--- config.mk ---
export PLATFORM = asap7
export DESIGN_NAME = fetch_unit
export DESIGN_NICKNAME = d
export VERILOG_FILES = /design/src/rtl/fetch_unit.sv
export SDC_FILE = /design/constraint.sdc
export NUM_CORES = 1
export LEC_CHECK = 0
export BUFFER_PORTS_ARGS = -buffer_cell BUFx2_ASAP7_75t_R
export CAP_MARGIN = 30
export CORE_UTILIZATION = 40
export CORNER = BC
export CTS_CLUSTER_DIAMETER = 50
export DETAILED_ROUTE_END_ITERATION = 8
export RECOVER_POWER = 100
export REMOVE_ABC_BUFFERS = 1
export SYNTH_ARGS = -nofsm -noshare
export SYNTH_HDL_FRONTEND = slang
export SYNTH_SLANG_ARGS = --single-unit
--- constraint.sdc ---
# times in ps, capacitances in fF
create_clock -name clk -period 339 [get_ports clk]
set_clock_uncertainty 10 [all_clocks]
set_input_delay 0 -clock clk [delete_from_list [all_inputs] [get_ports clk]]
set_output_delay 0 -clock clk [all_outputs]
set_load 0.5 [all_outputs]
--- src/rtl/fetch_unit.sv ---
// Instruction-fetch stage: owns the PC, fetches over a req/ack port, holds the IR
// for the decoder and picks the next PC from jump/branch/halt and the ALU zero flag.
module fetch_unit #(
    parameter int              PC_W     = 8,
    parameter int              INSTR_W  = 16,
    parameter logic [PC_W-1:0] RESET_PC = '0
) (
    input  logic               clk,
    input  logic               rst,
    output logic               imem_req,
    output logic [PC_W-1:0]    imem_addr,
    input  logic               imem_ack,
    input  logic [INSTR_W-1:0] imem_rdata,
    output logic [3:0]         op_code,
    output logic [INSTR_W-1:0] instr,
    output logic               instr_valid,
    input  logic               jump,
    input  logic               branch,
    input  logic               halt,
    input  logic               alu_zero,
    input  logic               ex_ready,
    output logic [PC_W-1:0]    pc,
    output logic               halted,
    output logic [15:0]        retired,
    output logic [1:0]         dbg_state
);

    // Handshake: a fetch completes on the first rising edge where imem_req and
    // imem_ack are both high; imem_addr and imem_req are held until then.
    typedef enum logic [1:0] {
        S_FETCH  = 2'd0,
        S_EXEC   = 2'd1,
        S_HALTED = 2'd2
    } state_t;

    state_t             r_state;
    logic [PC_W-1:0]    r_pc;
    logic [INSTR_W-1:0] r_ir;
    logic [15:0]        r_retired;

    logic [PC_W-1:0]    w_pc_inc;
    logic [PC_W-1:0]    w_branch_off;
    logic [PC_W-1:0]    w_next_pc;
    logic [INSTR_W-1:0] w_instr;

    assign w_pc_inc     = r_pc + PC_W'(1);
    assign w_branch_off = {{(PC_W-4){r_ir[3]}}, r_ir[3:0]};

    always_comb begin
        w_next_pc = w_pc_inc;
        if (jump) begin
            w_next_pc = r_ir[PC_W-1:0];
        end else if (branch && alu_zero) begin
            w_next_pc = w_pc_inc + w_branch_off;
        end
    end

    always_ff @(posedge clk) begin
        if (rst) begin
            r_state   <= S_FETCH;
            r_pc      <= RESET_PC;
            r_ir      <= '0;
            r_retired <= '0;
        end else begin
            case (r_state)
                S_FETCH: begin
                    if (imem_ack) begin
                        r_ir    <= imem_rdata;
                        r_state <= S_EXEC;
                    end
                end
                S_EXEC: begin
                    // halt wins over completion and leaves pc/retired untouched
                    if (halt) begin
                        r_state <= S_HALTED;
                    end else if (ex_ready) begin
                        r_pc      <= w_next_pc;
                        r_retired <= r_retired + 16'd1;
                        r_state   <= S_FETCH;
                    end
                end
                S_HALTED: begin
                    r_state <= S_HALTED;
                end
                default: begin
                    r_state <= S_FETCH;
                end
            endcase
        end
    end

    assign w_instr     = rst ? '0 : r_ir;
    assign instr       = w_instr;
    assign op_code     = w_instr[INSTR_W-1 -: 4];
    assign imem_req    = !rst && (r_state == S_FETCH);
    assign instr_valid = !rst && (r_state == S_EXEC);
    assign halted      = !rst && (r_state == S_HALTED);
    assign imem_addr   = rst ? RESET_PC : r_pc;
    assign pc          = r_pc;
    assign retired     = r_retired;
    assign dbg_state   = r_state;

endmodule

==> results of run 1 <==
[worst min-delay path: stages]
cell     delay, ps
BUFx2           10
BUFx2           12
BUFx3           30
OAI22x1         12
[cells in the final DEF (no fill, tap or decap), types with 8 or more instances in the layout]
cell	instances
AND2x2	11
AND3x1	16
AO21x1	10
BUFx2	152
DFFHQNx1	42
INVx1	34
NAND2x1	28
NOR2x1	30
OA211x2	21
OAI21x1	8
OR3x1	14
OR4x1	10
XNOR2x2	13
[metal layers]
metal / global-route usage [%] / share of wire (%) / wire [um] / up-vias
M1: - / - / - / 1270
M2: 16.2 / 40 / 327 / 1647
M3: 15.2 / 48 / 391 / 143
M4: 2.39 / 6.5 / 53 / 55
M5: 2.51 / 5.3 / 43 / 0
M6: 0 / 0 / 0 / 0
M7: 0 / 0 / 0 / -
[state kept, by name, indices dropped and copies added (netlist names)]
signal	count
r_ir	16
retired	16
pc	8
dbg_state	2
[stage by stage]
step	cells	utilization [%]	setup slack, ps
2_1_floorplan	277	-	42.1
3_3_place_gp	432	48.1	64.0
3_5_place_dp	432	48.1	60.8
4_1_cts	504	54.5	62.4
5_1_grt	504	54.5	42.1
6_report	504	54.5	57.0
[final cells by class]
cell class	count	area [um^2]
fillers	528	41.1
multi-input cells	200	21.3
clock buffers	8	1.15
well taps	70	2.04
repair buffers	149	10.9
inverters	35	1.57
flip-flops and latches	42	12.2
[logic make-up (layout without fill, tap and decap cells)]
| kind of cell | count (synthesis) | after routing | synth area share (%) |
|---|---|---|---|
| adder cells (fa/ha/maj) | 2 | 2 | 1.10 |
| AND/OR/NAND/NOR | 127 | 127 | 32.0 |
| buffers and inverters | 60 | 192 | 9.23 |
| XOR/XNOR | 16 | 16 | 6.99 |
| AO/OA/AOI/OAI | 55 | 55 | 17.6 |
| flip-flops | 42 | 42 | 33.1 |
[worst min-delay path by stage]
stage / endpoint / slack [ps] / depth (start not counted)
after global routing: r_ir[9] / 0.005 / 5
after detailed placement: r_ir[11] / 13 / 2
final: pc[6] / 1 / 4
after floorplan: pc[6] / -15 / 1
after global placement: r_ir[10] / 12 / 2
after CTS: r_ir[10] / 0.8 / 5
[report_power, final]
group / switching [uW] / internal (uW)
clock: 66.3 / 86.4
combinational: 40.1 / 52.3
sequential: 11.1 / 197
total: 118 / 335
[timing repair]
item / CTS / global route
resized for setup: 0 / 0
setup buffers: 0 / 0
hold buffers: 64 / 0
setup endpoints to repair: 0 / 0
endpoints found under the hold margin: 28 / 0
==> results.md, run 1 <==
- Initial DRC Count: 103
- FFs w/ async S/R, synth: 0%
- Initial core utilization: 40.9%
- Vias in the first global route: 3066
- Routed wire length: 815 um
- Final period util: 83.2%
- Synth area leaders: DFFHQNx1, NOR2x1, NAND2x1
- GPL Wtd Cong: 0.560
- Setup CP Type: reg2reg
- Max-Cap Viols: 0
- CP bufs+invs: 2
- DRT Pass-1 Iters: 3
- Worst hold path type: in2reg
- Worst Setup Start Kind: register
- Req. time, crit path: 370 ps
- Power per cell area: 9200 nW/um^2
- Vias: 3115
- Later-pin clock latency in the skew report: 41 ps
- I/O Pins: 81
- Reg2reg path depth: 10
- Post-synth cell types: 32
- Synth warn: 1
- Tmin final: 282 ps
- Die height: 11.6 um
- Fin nets: 459
- CP Launch Point: pc[0]
- Worst slew pin tran: 115 ps
- Routed wire per std cell: 1.62 um
- RSZ-0062 raised after global routing: false
- CTS Buf Count: 5
- Crit Path Max Fanout: 10
- Vias per cell: 6.18
- Max stage delay on crit path: 44 ps
- Slew headroom: 64.0%
- Row Count: 35
- Syn avg cell area: 0.122 um^2
- Finish-stage setup viols: 0
- PortBufs: 80
- DP HPWL: 562 um
- CTS tree: built
- Minimum hold slack: 1.18 ps
- Design Power: 453 uW
- H-tree Lvls: 2
- DRT antenna net count: 0
- #FFs+latches synth: 42
- Clock root buffer: BUFx2
- Die area: 135 um^2
- Core area: 90.3 um^2
- Slowest-stage cell, CP: DFFHQNx1
- Capturing point of the worst reg2reg path: pc[3]
- Syn Inst Count: 302
- CP most frequent cell: FAx1
- Hold Startpoint: rst
- Post-synth top area cell: DFFHQNx1
- Worst Setup End Kind: register
- Arr. time, crit path: 313 ps
- Global route overflow: 0
- Final hold violations: 0
- LEAKAGE: 0.0307 uW
- Flop-to-flop setup slack: 57 ps
- Post-synth top flop: DFFHQNx1
- Longest Clk Path Bufs: 2
- Die extent in x: 11.6 um
- CP endpoint: pc[3]
- Setup TNS: 0 ps
- Maximum clock rate: 3550 MHz
- Clk slew on worst S/H paths: 30 ps
- Share of layout cells above drive strength 1: 50.2%
- Final max-slew violation count: 0
- Layout area overhead: 33.1%
- All-Layer GR Usage: 7.48%
- CP delay by family, top: adder cells
- Pin count of the biggest net entering global routing: 33
- Placed cell area: 43.4 um^2
- # DRC: 0
- Most frequent cell after synthesis: DFFHQNx1
- Sequential-to-total area share from yosys stat: 33.1%
- Status: finished clean
- Ant diodes: 0
- Max VDD drop: 2.10 mV
- CP Cell Sequence: BUFx2 > NAND2x1 > FAx1 > FAx1 > INVx1 > AND2x2 > OA21x2 > XNOR2x2 > OA211x2 > AO21x1
- Share of the synthesized area in the top cell type: 33.1%
- Global-route wire length before repair: 1.35 mm
- Critical Path Stages: 10
- Final Cell Area: 49.2 um^2
- Synthesized cell area: 36.9 um^2
- Clock Sinks: 42
- RR Startpoint: pc[0]
- Top cells by count, synth: DFFHQNx1, INVx1, NOR2x1, NAND2x1, BUFx2
(Power assumes the default switching activity.)
==> inputs of run 2 (changes only) <==
- clock period: 339 -> 280 ps (I/O delays scaled with it)
==> results.md, run 2 (same netlist as run 1, synthesis figures left out) <==
- Status: finished clean
- Clock root buffer: BUFx2
- Pin count of the biggest net entering global routing: 31
- Slowest-stage cell, CP: DFFHQNx1
- Routed wire per std cell: 1.60 um
- I/O Pins: 81
- Finish-stage setup viols: 0
- Later-pin clock latency in the skew report: 40 ps
- Sequential Area: 12.2 um^2
- Clk slew on worst S/H paths: 31 ps
- Finished Core Util: 54.7%
- GPL Wtd Cong: 0.574
- Power per cell area: 10100 nW/um^2
- CP Cell Sequence: BUFx3 > NAND2x1 > FAx1 > FAx1 > AND2x2 > NAND3x1 > AO21x1 > XNOR2x2 > OAI22x1 > BUFx2
- PortBufs: 80
- Arr. time, crit path: 288 ps
- RSZ-0062 raised after global routing: false
- Worst Setup End Kind: register
- Die extent in x: 11.6 um
- Initial core utilization: 40.9%
- # DRC: 0
- Req. time, crit path: 304 ps
- Most frequent cells in the layout: BUFx2, DFFHQNx1, INVx1
- CP most frequent cell: FAx1
- Initial DRC Count: 89
- Longest Clk Path Bufs: 2
- Worst hold path type: in2reg
- Design Power: 501 uW
- LEAKAGE: 0.0311 uW
- Setup CP Type: reg2reg
- Row Count: 35
- Layout area overhead: 33.7%
- Die area: 135 um^2
- Vias in the first global route: 3081
- Die height: 11.6 um
- Crit Path Max Fanout: 10
- DP HPWL: 584 um
- DRT antenna net count: 0
- Final max-slew violation count: 0
- Tmin final: 264 ps
- H-tree Lvls: 2
- Slew headroom: 68.4%
- Max VDD drop: 3.00 mV
- Worst Setup Start Kind: register
- Commonest non-fill, non-tap cell in the layout: BUFx2
- DRT Pass-1 Iters: 3
- Vias: 3182
- Global-route wire length before repair: 1.34 mm
- Routed wire length: 818 um
- Final hold violations: 0
- CTS tree: built
- CTS Buf Count: 5
- Max stage delay on crit path: 45 ps
- Final period util: 94.4%
- Setup TNS: 0 ps
- Fillers: 542
- Multi-input gate area: 21.3 um^2
- Share of layout cells above drive strength 1: 51.1%
- Max-Cap Viols: 0
- Ant diodes: 0
- Core area: 90.3 um^2
- Maximum clock rate: 3780 MHz
- All-Layer GR Usage: 7.51%
- Clock Sinks: 42
- Worst slew pin tran: 101 ps
- Fin nets: 467
- Global route overflow: 0
- Vias per cell: 6.21
==> run 2: timing repair <==
| item | CTS | global route |
|---|---|---|
| hold buffers | 64 | 0 |
| setup buffers | 0 | 0 |
| resized for setup | 0 | 0 |
| endpoints found under the hold margin | 29 | 0 |
==> run 2: worst max-delay path, delay by kind of cell (launching register included) <==
| kind | cells | cell delay, ps |
|---|---|---|
| buffers and inverters | 2 | 41 |
| xor gates and xnor gates | 1 | 26 |
| AOI/OAI and AO/OA | 2 | 25 |
| DFF | 1 | 45 |
| and+or+nand+nor | 3 | 49 |
| adders and majority gates | 2 | 62 |
==> run 2: where the power goes <==
group          leakage [uW]  switching [uW]  total [uW]  internal (uW)
Clock              0.000571            79.7         136           56.3
Sequential          0.00685            9.90         248            238
Combinational        0.0236            52.8         117           64.5
Total                0.0311             142         501            359
==> run 2: final timing paths <==
path	startpoint	end	slack [ps]	depth (start not counted)
hold / removal	rst	pc[6]	2	4
hold reg to reg	retired[0]	retired[0]	39	2
setup / recovery	pc[0]	pc[5]	16	10
setup reg to reg	pc[0]	pc[5]	16	10
==> run 2: routing by layer <==
metal  global-route usage (%)  wire [um]  vias up
M1                          -          -     1286
M2                       16.0        306     1667
M7                          0          0        -
M3                       15.7        403      172
M5                       2.45         44        0
M6                          0          0        0
M4                       2.36         64       57
==> run 2: area by class of cell <==
class                           instances  area share [%]
Clock buffer                            7            1.36
Clock inverter                          1           0.207
Inverter                               35            3.19
Multi-Input combinational cell        200            43.1
Sequential cell                        42            24.8
Tap cell                               70            4.13
Timing Repair Buffer                  157            23.3
==> run 2: per-stage QoR <==
step | instances | hold slack [ps] | area [um^2] | setup slack, ps
finish | 512 | 2.33 | 49.4 | 15.8
global route | 512 | 0.779 | 49.4 | 5.44
CTS | 512 | 0.509 | 49.6 | 12.4
detailed placement | 440 | 12.5 | 44.2 | 12.4
global placement | 440 | 12.4 | 44.2 | 16.3
floorplan | 277 | -15.0 | 35.1 | -16.9
==> inputs of run 3 (changes only) <==
- CORE_UTILIZATION: 40 -> 30
- clock period: 280 -> 320 ps (I/O delays scaled with it)
==> results.md, run 3 (same netlist as run 1, synthesis figures left out) <==
- Status: finished clean
- LEAKAGE: 0.0305 uW
- Hold path cells: 5
- Arr. time, crit path: 314 ps
- Most frequent cells in the layout: BUFx2, DFFHQNx1, INVx1
- Share of layout cells above drive strength 1: 50.3%
- Sequential power share: 48.3%
- All-Layer GR Usage: 6.23%
- Capturing point of the worst reg2reg path: pc[3]
- Initial DRC Count: 78
- Setup TNS: 0 ps
- Power share of the clock group: 30.1%
- Initial core utilization: 30.9%
- Hold Startpoint: imem_rdata[5]
- DP HPWL: 602 um
- Setup CP Type: reg2reg
- Vias: 3118
- Die extent in x: 13.1 um
- CTS Buf Count: 5
- Worst Setup Start Kind: register
- Vias in the first global route: 3131
- DRT Pass-1 Iters: 2
- GPL Wtd Cong: 0.521
- Vias per cell: 6.05
- Sw frac: 26.8%
- H-tree Lvls: 2
- Worst Setup End Kind: register
- # DRC: 0
- Routed wire per std cell: 1.65 um
- Ant diodes: 0
- I/O Pins: 81
- Die area: 172 um^2
- Finish-stage setup viols: 0
- Final period util: 87.9%
- Later-pin clock latency in the skew report: 43 ps
- Net switching power: 122 uW
- Layout area overhead: 33.5%
- Fin nets: 460
- DRT antenna net count: 0
- Die height: 13.1 um
- Commonest non-fill, non-tap cell in the layout: BUFx2
- Tmin final: 281 ps
- PortBufs: 80
- Flop-to-flop setup slack: 39 ps
- RSZ-0062 raised after global routing: false
- Design Power: 456 uW
- Routed wire length: 851 um
- Minimum hold slack: 1.93 ps
- Worst hold path type: in2reg
- Reg2reg path depth: 10
- Crit Path Max Fanout: 10
- Clk slew on worst S/H paths: 19 ps
- WHS Endpoint: r_ir[5]
- CTS tree: built
- Final hold violations: 0
- Final max-slew violation count: 0
- Max VDD drop: 3.65 mV
- Core area: 120 um^2
- Power per cell area: 9240 nW/um^2
- Slew headroom: 68.4%
- Pin count of the biggest net entering global routing: 31
- Global route overflow: 0
- RR Startpoint: pc[0]
- Setup Buffers After CTS: 0
- Worst slew pin tran: 101 ps
- Clock Sinks: 42
- Max-Cap Viols: 0
- Clock root buffer: BUFx4
- Combinational share of power: 21.5%
- Req. time, crit path: 353 ps
- Row Count: 40
- Longest Clk Path Bufs: 2
- Maximum clock rate: 3550 MHz
- Internal: 334 uW
- Global-route wire length before repair: 1.38 mm
-- run 3: power by group through the flow --
stage	clock network, uW	logic (uW)	registers [uW]
floorplan	0	52.3	227
global placement	0	78.7	227
detailed placement	0	79.0	228
CTS	140	99.0	220
global route	146	104	221
finish	137	98.0	220
-- run 3: how the worst max path moves through the flow --
stage	to	slack (ps)	start	cells past startpoint
final	pc[3]	39	pc[0]	10
after global placement	pc[3]	45	pc[0]	10
after CTS	pc[3]	44	pc[0]	10
after global routing	pc[3]	29	pc[0]	10
after detailed placement	pc[3]	42	pc[0]	10
after floorplan	pc[3]	23	pc[0]	9
-- run 3: what timing repair did --
action	CTS	global route
hold buffers	64	0
endpoints found under the hold margin	27	0
resized for setup	0	0
-- run 3: cell type report --
class | instances | area [um^2]
Tap cell | 80 | 2.33
Inverter | 35 | 1.57
Timing Repair Buffer | 150 | 10.9
Fill cell | 650 | 70.2
Clock buffer | 8 | 0.933
Sequential cell | 42 | 12.2
Multi-Input combinational cell | 200 | 21.3
-- run 3: through the flow --
step           cells  instance area, um^2  setup WS [ps]  utilization [%]
2_1_floorplan    277                 35.1           23.1                -
3_3_place_gp     443                 43.8           45.4             36.6
3_5_place_dp     443                 43.8           41.5             36.6
4_1_cts          515                 49.4           44.4             41.3
5_1_grt          515                 49.3           29.0             41.3
6_report         515                 49.3           38.7             41.3
-- run 3: worst max-delay path, cell delays in order, from the launching register on --
cell,delay [ps]
DFFHQNx1,42
BUFx2,28
NAND2x1,13
FAx1,37
FAx1,38
INVx1,19
AND2x2,18
OA21x2,16
XNOR2x2,24
OA211x2,21
AO21x1,16
-- run 3: metal layers --
metal / GRT usage, % / up-vias / routed length [um]
M1: - / 1271 / -
M2: 13.0 / 1636 / 310
M7: 0 / - / 0
M6: 0 / 0 / 0
M5: 2.57 / 0 / 50
M3: 12.9 / 156 / 418
M4: 1.99 / 55 / 71
